[src/rtl/cdc_word_receiver.sv]
// Destination-side end of a two-phase req/ack word transfer. It captures the held
// source word once a request is seen, presents it with valid/ready, and returns an ack toggle.
module cdc_word_receiver #(
  parameter int WORD_WIDTH    = 36,
  parameter int SETTLE_CYCLES = 0
) (
  input  logic                  clock,
  input  logic                  clear,
  input  logic                  req_synced,
  input  logic [WORD_WIDTH-1:0] data_from,
  output logic                  ack_to_source,
  output logic [WORD_WIDTH-1:0] data_out,
  output logic                  valid,
  input  logic                  ready
);

  localparam int CNT_W = (SETTLE_CYCLES > 0) ? $clog2(SETTLE_CYCLES + 1) : 1;

  typedef enum logic {
    IDLE   = 1'b0,
    SETTLE = 1'b1
  } state_t;

  state_t                  state_q, state_d;
  logic [CNT_W-1:0]        cnt_q, cnt_d;
  logic                    ack_q, ack_d;
  logic                    valid_q, valid_d;
  logic [WORD_WIDTH-1:0]   data_q, data_d;
  logic                    pending;

  assign pending = (req_synced != ack_q);

  always_comb begin
    state_d = state_q;
    cnt_d   = cnt_q;
    ack_d   = ack_q;
    valid_d = valid_q;
    data_d  = data_q;

    if (valid_q && ready) begin
      valid_d = 1'b0;
    end

    case (state_q)
      IDLE: begin
        if (pending) begin
          state_d = SETTLE;
          cnt_d   = CNT_W'(SETTLE_CYCLES);
        end
      end
      SETTLE: begin
        if (cnt_q != '0) begin
          cnt_d = cnt_q - 1'b1;
        end else if (!valid_q || ready) begin
          // A capture with ready=1 reloads the slot, so valid stays high.
          data_d  = data_from;
          valid_d = 1'b1;
          ack_d   = ~ack_q;
          state_d = IDLE;
        end
      end
      default: state_d = IDLE;
    endcase
  end

  always_ff @(posedge clock) begin
    if (clear) begin
      state_q <= IDLE;
      cnt_q   <= '0;
      ack_q   <= 1'b0;
      valid_q <= 1'b0;
      data_q  <= '0;
    end else begin
      state_q <= state_d;
      cnt_q   <= cnt_d;
      ack_q   <= ack_d;
      valid_q <= valid_d;
      data_q  <= data_d;
    end
  end

  assign ack_to_source = ack_q;
  assign data_out      = data_q;
  assign valid         = valid_q;

endmodule
[config.mk]
export PLATFORM = ihp-sg13g2
export DESIGN_NAME = cdc_word_receiver
export DESIGN_NICKNAME = d
export VERILOG_FILES = /design/src/rtl/cdc_word_receiver.sv
export SDC_FILE = /design/constraint.sdc
export NUM_CORES = 1
export LEC_CHECK = 0
export BUFFER_PORTS_ARGS = -buffer_cell sg13g2_buf_4
export CORE_AREA = 18 18 126 86
export CTS_BUF_LIST = sg13g2_buf_2
export CTS_CLUSTER_DIAMETER = 100
export DETAILED_ROUTE_END_ITERATION = 7
export DIE_AREA = 0 0 144 104
export PLACE_DENSITY = 0.89
export SETUP_SLACK_MARGIN = 0.3
export SYNTH_ARGS = -nofsm -noshare
export SYNTH_HDL_FRONTEND = slang
export SYNTH_SLANG_ARGS = --single-unit
[constraint.sdc]
create_clock -name clock -period 0.88 [get_ports clock]
set_input_delay 0.044 -clock clock [delete_from_list [all_inputs] [get_ports clock]]
set_output_delay 0.044 -clock clock [all_outputs]
set_load 0.03 [all_outputs]
== After elaboration in Yosys (flattened, before gate mapping) ==
Cells that the tools add are included.
Widths: inputs -> output; s select.
Word-level totals
  output and inout port bits: 38
  input port bits: 40
  flip-flop bits (word level): 40
  logic and storage cells: 26
Cells by class
  $add $sub $neg: 1
  equality and inequality tests: 2
  bitwise operators: 3
  reduce and logical (&&, ||, !) cells: 4
  mux-type cells: 11
Operator list (count)
  $mux 1: 9
  $pmux 1 s2: 2
  $not 1->1: 3
  $reduce_and 3->1: 1
  $ne 2x2->1 const B: 1
  $logic_and 1x1->1: 1
  $logic_not 1->1: 1
  $logic_or 1x1->1: 1
  $ne 1x1->1: 1
  $sub 1x1->1 const B: 1

== Depth between registers and ports, before layout ==
Gate-level depths: netlist (run 1).
  depth in word-level cells: 5
  mapped depth: 5
  depth with buffers taken out: 3

== Least setup slack after synthesis (run 1) ==
No wires, ideal clock.
  path type: flip-flop to flip-flop
  start: reg valid_q (netlist: valid)
  end: reg data_q[17] (netlist: data_out[17])
  data required time: 762 ps
  stages on the path, launching flop included: 6
  data arrival time: 741 ps
  library setup time: 118 ps
  path slack: 21 ps
  period minus slack after synthesis: 859 ps
  buffers on the path: 2
  path through: dfrbpq_1 -> nand2b_1 -> and2_2 -> buf_8 -> buf_16 -> mux2_1
On the way
  longest elaborated chain between the ends: 3
RTL lines
  start, declared: RTL line 27  | logic valid_q, valid_d;
  start signal, assigned: RTL line 77  | valid_q <= valid_d;
  $logic_not 1->1: RTL line 54  | end else if (!valid_q || ready) begin
  $logic_or 1x1->1: RTL line 54
  $reduce_and 3->1 (no source line)
  end signal, assigned: RTL line 78  | data_q <= data_d;
  end, declared: RTL line 28  | logic [WORD_WIDTH-1:0] data_q, data_d;
Every way passes these cells.
A chain may end at the register's enable or synchronous reset.

== Worst setup path in the final report (run 1) ==
  start: reg valid_q (netlist: valid)
  end: reg data_q[26] (netlist: data_out[26])
The elaborated chain is that of the path after synthesis.

==> results of run 1 <==
[repair_timing]
item                                    4_1_cts  5_1_grt
pin swaps                                     0        1
endpoints found under the setup margin       76       77
endpoints found under the hold margin         0        0
resized for setup                            75        8
setup buffers                                25        2
[cell type report]
class / instances / area [um2] / area share (%)
clock buffer: 15 / 136 / 2.38
clock inverter: 1 / 5.44 / 0.0954
timing repair buffer: 125 / 1900 / 33.2
tie: 39 / 283 / 4.96
sequential: 39 / 1970 / 34.6
inverter: 1 / 5.44 / 0.0954
multi-input combinational: 117 / 1410 / 24.6
[stage by stage]
| stage | instance area (um2) | total power [W] | hold WS [ps] |
|---|---|---|---|
| final | 5710 | 0.00490 | 39.5 |
| after global routing | 5710 | 0.00509 | 7.98 |
| after CTS | 5640 | 0.00488 | 19.7 |
| after global placement | 4910 | 0.00384 | 283 |
| after detailed placement | 4910 | 0.00386 | 289 |
| after floorplan | 3800 | 0.00350 | 193 |
[critical path, stage by stage (launching register included)]
cell,delay (ps)
dfrbpq_2,200
nand2b_1,50
and2_2,160
buf_4,160
mux2_1,170
[cells by family after synthesis]
family / after synthesis / share of synthesized area (%)
simple gates: 78 / 20.0
flops: 39 / 54.2
mux: 37 / 19.1
buf+inv: 14 / 5.82
compound gates: 1 / 0.257
xor+xnor: 1 / 0.412
other cells: 1 / 0.206
[cell usage after synthesis]
master	n	area, um2
dfrbpq_1	39	1910
and2_2	1	10.9
a21oi_1	1	9.07
buf_16	2	90.7
buf_1	3	21.8
nor2_1	2	14.5
buf_2	7	63.5
xor2_1	1	14.5
nand2b_1	1	9.07
nor3_1	1	9.07
inv_1	1	5.44
mux2_1	37	671
tiehi	1	7.26
buf_8	1	23.6
nor2b_1	73	662
[where the power goes]
group          switching [W]  internal (W)  total [W]
Sequential          0.000107       0.00270    0.00281
Combinational       0.000489      0.000877    0.00137
Clock               0.000393      0.000334   0.000727
[final timing paths]
path,slack (ps),endpoint,startpoint,cells past startpoint
setup / recovery,40,data_out[26],valid,4
hold / removal,40,state_q,req_synced,4
hold reg to reg,340,valid,state_q,2
setup reg to reg,40,data_out[26],valid,4
[sequential cells by signal, summed over array words and instances, names as in the netlist]
| register | flops |
|---|---|
| state_q | 1 |
| valid | 1 |
| data_out | 36 |
| ack_to_source | 1 |
[routing by layer]
| layer | GRT usage (%) | vias to the layer above | share of wire (%) |
|---|---|---|---|
| Metal1 | - | 866 | - |
| Metal2 | 19.4 | 628 | 57 |
| Metal4 | 0 | 0 | 1.8 |
| Metal3 | 11.1 | 22 | 41 |
| Metal5 | 0 | - | 0 |
==> flow_metrics.env, run 1 <==
export IMPL_status="finished clean"
export IMPL_nNetsFinal=372
export IMPL_min_path_type="in -> reg"
export IMPL_dieWidth_um=144
export IMPL_clk_pin_slew_ps=60
export IMPL_io_buffers=77
export IMPL_setup_viol=0
export IMPL_dr_pass1_iters=4
export IMPL_via_count=1516
export IMPL_place_ws_ps=55.3
export IMPL_htreeDepth=3
export IMPL_rsz0062_at_grt="true"
export IMPL_drive_above_1_share_pct=41.8
export IMPL_cts_sinks=39
export IMPL_grt_max_degree=9
export IMPL_placedCellCount=294
export IMPL_numCtsBuffers=9
export IMPL_synth_area_um2=3520
export IMPL_fillers=248
export IMPL_worstSetupPathType="reg -> reg"
export IMPL_fmax_mhz=1200
export IMPL_postSynthCellCount=171
export IMPL_synth_seq_cells=39
export IMPL_power_density_nw_per_um2=859
export IMPL_n_antenna_cell=0
export IMPL_final_cell_mix="nor2b_1 (73), buf_4 (43), buf_8 (41), tiehi (39), mux2_1 (37)"
export IMPL_hold_buffers=0
export IMPL_grt_remaining_overflow=0
export IMPL_dieArea_um2=15000
export IMPL_wl_per_cell_um=22.4
export IMPL_ant_nets=0
export IMPL_instances_no_fill=337
export IMPL_die_height_um=104
export IMPL_skew_ps=6.78
export IMPL_area_growth_syn_to_layout_pct=62.0
export IMPL_metal4_length_um=138
export IMPL_arrival_ps=970
export IMPL_ys_types=15
export IMPL_yosysWarnings=1
export IMPL_tns_ps=0
export IMPL_dpl_hpwl_um=5700
export IMPL_tightest_slew_ps=147
export IMPL_endpoint_kind="flip-flop"
export IMPL_required_ps=1020
export IMPL_worst_setup_path_start_kind="flip-flop"
export IMPL_cts_buffer_depth=2
export IMPL_first_iter_violations=52
export IMPL_tritoncts="done"
export IMPL_drv_fanout=0
export IMPL_grt_pass1_wl_um=11900
export IMPL_maxSlewViolCount=0
export IMPL_insertion_delay_ps=250
export IMPL_hold_viol=0
export IMPL_io_pins=78
export IMPL_avgViaCountPerCell=4.50
export IMPL_grt_pass1_vias=1700
export IMPL_antenna_found_initial=0
export IMPL_wl_metal3_um=3130
export IMPL_maxCapViolCount=0
export IMPL_wl_metal2_um=4290
export IMPL_row_count=17
export IMPL_grt_usage_pct=7.32
export IMPL_synth_area_per_cell_um2=20.6
export IMPL_vdd_ir_drop_worst_mv=8.87
export IMPL_finalCriticalPeriod_ps=836
export IMPL_fin_crit_sh_pct=95.0
export IMPL_gp_congestion=0.522
export IMPL_final_common_cell="nor2b_1"
export IMPL_layout_setup_ws_ps=44.3
export IMPL_wl_um=7560
export IMPL_fin_util_pct=82.6
export IMPL_p_leak_nw=141
export IMPL_maxSlewHeadroom_pct=94.1
export IMPL_critPathMaxFanout=8
export IMPL_tap_cells=0
export IMPL_seq_area_frac_synth_pct=54.2
export IMPL_start_util_pct=51.0
export IMPL_coreArea_um2=6910
export IMPL_cts_root_buf="buf_2"
export IMPL_drc=0
Power figures use the tool's default switching activity.
==> run 2, diff against run 1 <==
--- a/config.mk
+++ b/config.mk
@@ -12,6 +12,7 @@
 export DETAILED_ROUTE_END_ITERATION = 7
 export DIE_AREA = 0 0 144 104
 export PLACE_DENSITY = 0.89
+export RECOVER_POWER = 50
 export SETUP_SLACK_MARGIN = 0.3
 export SYNTH_ARGS = -nofsm -noshare
 export SYNTH_HDL_FRONTEND = slang
==> run 2 against run 1 <==
Wire length shrank 0.17%. Hold slack got worse by 3.1 ps. Critical endpoint unchanged. Critical path type unchanged. Clock power grew 0.7%. Fmax is 0.16% higher.
==> flow_metrics.env, run 2 (synthesized netlist as in run 1, its figures left out) <==
export IMPL_status="finished clean"
export IMPL_top_layer="Metal4"
export IMPL_fmax_mhz=1200
export IMPL_maxSlewHeadroom_pct=93.5
export IMPL_p_leak_nw=141
export IMPL_hold_buffers=0
export IMPL_timing_rr_end="data_out[26]"
export IMPL_htreeDepth=3
export IMPL_reg2reg_depth=4
export IMPL_tns_ps=0
export IMPL_final_cell_mix="nor2b_1 (73), buf_4 (41), buf_8 (40), tiehi (39), buf_1 (39)"
export IMPL_hold_path_end="state_q"
export IMPL_rsz0062_at_grt="true"
export IMPL_nNetsFinal=372
export IMPL_wl_um=7550
export IMPL_hold_start="req_synced"
export IMPL_grt_usage_pct=7.32
export IMPL_dieWidth_um=144
export IMPL_io_buffers=77
export IMPL_antenna_found_initial=0
export IMPL_clk_pin_slew_ps=60
export IMPL_gp_congestion=0.522
export IMPL_io_pins=78
export IMPL_power_total_w=0.00485
export IMPL_grt_pass1_wl_um=11900
export IMPL_grt_max_degree=9
export IMPL_drc=0
export IMPL_coreArea_um2=6910
export IMPL_power_density_nw_per_um2=864
export IMPL_hold_path_cell_count=4
export IMPL_min_path_type="in -> reg"
export IMPL_whs_ps=36.4
export IMPL_rr_startpoint="valid"
export IMPL_tightest_slew_ps=162
export IMPL_skew_ps=6.96
export IMPL_fin_crit_sh_pct=94.8
export IMPL_n_antenna_cell=0
export IMPL_endpoint_kind="flip-flop"
export IMPL_grt_remaining_overflow=0
export IMPL_setup_viol=0
export IMPL_dr_pass1_iters=4
export IMPL_cts_root_buf="buf_2"
export IMPL_dieArea_um2=15000
export IMPL_row_count=17
export IMPL_wl_metal2_um=4350
export IMPL_start_util_pct=51.0
export IMPL_first_iter_violations=54
export IMPL_tap_cells=0
export IMPL_required_ps=1020
export IMPL_largest_reg_flops=36
export IMPL_ant_nets=0
export IMPL_grt_pass1_vias=1700
export IMPL_wl_per_cell_um=22.4
export IMPL_finalCriticalPeriod_ps=834
export IMPL_critPathMaxFanout=8
export IMPL_slowest_delay_ps=200
export IMPL_wl_metal3_um=3120
export IMPL_arrival_ps=980
export IMPL_ff2ff_setup_slack_ps=50
export IMPL_drive_above_1_share_pct=30.9
export IMPL_worstSetupPathType="reg -> reg"
export IMPL_maxCapViolCount=0
export IMPL_insertion_delay_ps=260
export IMPL_area_growth_syn_to_layout_pct=59.4
export IMPL_cts_sinks=39
export IMPL_worst_setup_path_start_kind="flip-flop"
export IMPL_hold_viol=0
export IMPL_crit_chain="nand2b_1 -> and2_2 -> buf_4 -> mux2_1"
export IMPL_die_height_um=104
export IMPL_metal4_length_um=79
export IMPL_cts_buffer_depth=2
export IMPL_via_count=1504
export IMPL_cp_slowest_cell="dfrbpq_2"
export IMPL_drv_fanout=0
export IMPL_vdd_ir_drop_worst_mv=5.76
export IMPL_numCtsBuffers=9
export IMPL_avgViaCountPerCell=4.46
export IMPL_maxSlewViolCount=0
export IMPL_dpl_hpwl_um=5700
export IMPL_final_common_cell="nor2b_1"
export IMPL_tritoncts="done"
export IMPL_place_ws_ps=55.3
export IMPL_layout_setup_ws_ps=45.7
run 2: cell count changes in the layout (fill, tap and decap cells not counted):
| cell | change |
|---|---|
| dfrbpq_1 | +34 |
| dfrbpq_2 | -34 |
| buf_1 | +3 |
| buf_4 | -2 |
| buf_8 | -1 |
run 2: timing repair:
item / 4_1_cts / 5_1_grt
setup buffers: 25 / 2
endpoints found under the setup margin: 76 / 77
hold endpoints to repair: 0 / 0
resized for setup: 75 / 8
pin swaps: 0 / 1
run 2: area by class of cell:
class	instances	area (um2)
clock inverter	1	5.44
multi-input combinational	117	1410
clock buffer	15	136
sequential	39	1910
timing repair buffer	125	1870
fill	265	1290
inverter	1	5.44
tie	39	283
run 2: metal layers:
layer / vias to the layer above / GRT usage (%)
Metal2: 621 / 19.4
Metal1: 867 / -
Metal4: 0 / 0
Metal5: - / 0
Metal3: 16 / 11.1
run 2: how the worst max path moves through the flow:
stage           from      endpoint  slack, ps  cells after the start
5_1_grt        valid  data_out[26]          5                      4
2_1_floorplan  valid  data_out[17]         70                      5
6_report       valid  data_out[26]         50                      4
4_1_cts        valid  data_out[23]         60                      4
3_5_place_dp   valid   data_out[4]         60                      4
3_3_place_gp   valid   data_out[4]         60                      4
run 2: power breakdown:
part           switching [W]  internal, W
Combinational       0.000489     0.000860
Clock               0.000398     0.000334
Sequential          0.000106      0.00266
run 2: critical path, delay by kind of cell, from the launching register on:
kind                   cells  cell delay [ps]
AND/OR/NAND/NOR            2              210
flip-flops                 1              200
multiplexers               1              170
buffers and inverters      1              160
run 2: stage by stage:
| step | utilization [%] | instances | cell area [um2] |
|---|---|---|---|
| floorplan | - | 209 | 3800 |
| global placement | 71.1 | 294 | 4910 |
| detailed placement | 71.1 | 294 | 4910 |
| CTS | 81.7 | 335 | 5640 |
| global route | 81.3 | 337 | 5620 |
| finish | 81.3 | 337 | 5620 |
==> run 3, diff against run 2 <==
--- a/config.mk
+++ b/config.mk
@@ -6,11 +6,11 @@
 export NUM_CORES = 1
 export LEC_CHECK = 0
 export BUFFER_PORTS_ARGS = -buffer_cell sg13g2_buf_4
-export CORE_AREA = 18 18 126 86
+export CORE_AREA = 18 18 102 105
 export CTS_BUF_LIST = sg13g2_buf_2
 export CTS_CLUSTER_DIAMETER = 100
 export DETAILED_ROUTE_END_ITERATION = 7
-export DIE_AREA = 0 0 144 104
+export DIE_AREA = 0 0 120 123
 export PLACE_DENSITY = 0.89
 export RECOVER_POWER = 50
 export SETUP_SLACK_MARGIN = 0.3
==> run 3 against run 2 <==
Final cell count increased by 1.8%. First-iteration DRC count rose by 9.3%. Die area down 1.4%. Clock power grew 6.4%. Power increased by 4.7%. Register-to-register slack got worse by 20 ps. Critical path type unchanged. Critical endpoint is now data_out[24]. Largest power group unchanged.
==> flow_metrics.env, run 3 (synthesized netlist as in run 1, its figures left out) <==
export IMPL_status="finished clean"
export IMPL_power_total_w=0.00508
export IMPL_whs_ps=30.3
export IMPL_n_antenna_cell=0
export IMPL_tritoncts="done"
export IMPL_clk_pin_slew_ps=70
export IMPL_endpoint_kind="flip-flop"
export IMPL_fmax_mhz=1170
export IMPL_crit_chain="nand2b_1 -> and2_2 -> buf_4 -> buf_8 -> mux2_1"
export IMPL_cts_sinks=39
export IMPL_first_iter_violations=59
export IMPL_via_count=1688
export IMPL_drc=0
export IMPL_swShare_pct=21.5
export IMPL_instances_no_fill=343
export IMPL_grt_pass1_vias=1787
export IMPL_finalCriticalPeriod_ps=855
export IMPL_grt_remaining_overflow=0
export IMPL_arrival_ps=990
export IMPL_worstSetupPathType="reg -> reg"
export IMPL_required_ps=1020
export IMPL_vdd_ir_drop_worst_mv=9.92
export IMPL_io_pins=78
export IMPL_largest_reg_flops=36
export IMPL_slowest_delay_ps=200
export IMPL_critPathMaxFanout=4
export IMPL_tns_ps=0
export IMPL_combinationalPowerShare_pct=30.1
export IMPL_fillers=240
export IMPL_dieWidth_um=120
export IMPL_dr_pass1_iters=4
export IMPL_dpl_hpwl_um=5650
export IMPL_rsz0062_at_grt="true"
export IMPL_min_path_type="in -> reg"
export IMPL_hold_path_cell_count=3
export IMPL_ff2ff_setup_slack_ps=30
export IMPL_wl_um=8710
export IMPL_skew_ps=21.3
export IMPL_grt_usage_pct=8.00
export IMPL_rr_startpoint="valid"
export IMPL_wl_per_cell_um=25.4
export IMPL_dieArea_um2=14800
export IMPL_avgViaCountPerCell=4.92
export IMPL_worst_setup_path_start_kind="flip-flop"
export IMPL_crit_start="valid"
export IMPL_htreeDepth=3
export IMPL_setup_viol=0
export IMPL_fin_crit_sh_pct=97.1
export IMPL_hold_viol=0
export IMPL_grt_pass1_wl_um=13000
export IMPL_hold_path_end="state_q"
export IMPL_maxCapViolCount=0
export IMPL_maxSlewViolCount=0
export IMPL_gp_congestion=0.518
export IMPL_drive_above_1_share_pct=31.5
export IMPL_insertion_delay_ps=260
export IMPL_row_count=22
export IMPL_final_common_cell="nor2b_1"
export IMPL_cts_root_buf="buf_2"
export IMPL_placedCellCount=299
export IMPL_tightest_slew_ps=148
export IMPL_cts_buffer_depth=2
export IMPL_tap_cells=0
export IMPL_reg2reg_depth=5
export IMPL_power_density_nw_per_um2=877
export IMPL_p_sw_w=0.00109
export IMPL_io_buffers=77
export IMPL_seqPwrFrac_pct=54.5
export IMPL_power_internal_w=0.00399
export IMPL_fin_util_pct=83.4
export IMPL_drv_fanout=0
export IMPL_ant_nets=0
export IMPL_start_util_pct=50.7
export IMPL_final_cell_mix="nor2b_1 (73), buf_8 (42), buf_4 (40), buf_1 (40), tiehi (39)"
export IMPL_coreArea_um2=6950
export IMPL_numCtsBuffers=9
export IMPL_maxSlewHeadroom_pct=94.1
export IMPL_die_height_um=123
export IMPL_cp_slowest_cell="dfrbpq_2"
export IMPL_clkPwrFrac_pct=15.3
export IMPL_antenna_found_initial=0
export IMPL_hold_start="clear"
export IMPL_nNetsFinal=378
export IMPL_p_leak_nw=139
export IMPL_area_growth_syn_to_layout_pct=64.5
export IMPL_timing_rr_end="data_out[24]"
export IMPL_grt_max_degree=9
run 3: changes by cell type in the layout (fill, tap and decap cells not counted), sizes merged:
| cell | before | now |
|---|---|---|
| buf | 140 | 146 |
run 3: worst max path at each step:
stage                   end  cells after the start
2_1_floorplan  data_out[17]                      5
3_3_place_gp   data_out[21]                      5
3_5_place_dp   data_out[13]                      5
4_1_cts        data_out[28]                      5
5_1_grt             state_q                      5
6_report       data_out[24]                      5
run 3: cell type report:
class                           count  area, um2  area share, %
Timing Repair Buffer              131       2050           35.4
Sequential cell                    39       1910           33.0
Multi-Input combinational cell    117       1400           24.2
Tie cell                           39        283           4.88
Clock buffer                       15        136           2.35
Clock inverter                      1       5.44         0.0939
Inverter                            1       5.44         0.0939
run 3: per-layer routing:
layer   GRT usage, %  wire (um)
Metal2          22.0       5450
Metal3          10.9       3060
Metal4         0.248        203
Metal5             0          0
run 3: power by group through the flow:
stage	combinational, W	clock [W]	sequential [W]
global placement	0.00112	0	0.00278
global route	0.00161	0.000856	0.00278
detailed placement	0.00114	0	0.00278
floorplan	0.000563	0	0.00294
finish	0.00153	0.000779	0.00277
CTS	0.00147	0.000768	0.00280
run 3: what timing repair did:
item                                    CTS  global route
endpoints found under the setup margin   76            77
hold buffers                              0             0
pin swaps                                 0             1
gates resized for setup                  76             9
setup buffers                            25             3
endpoints found under the hold margin     0             0
run 3: critical path, delay by kind of cell (launching register included):
kind | cells | cell delay (ps)
buf+inv | 2 | 190
flops | 1 | 200
simple gates | 2 | 190
mux | 1 | 160
run 3: stage by stage:
step	instance area, um2	setup WS, ps
CTS	5800	75.0
floorplan	3800	66.1
finish	5800	25.2
global route	5800	-10.8
detailed placement	4990	55.1
global placement	4990	76.2
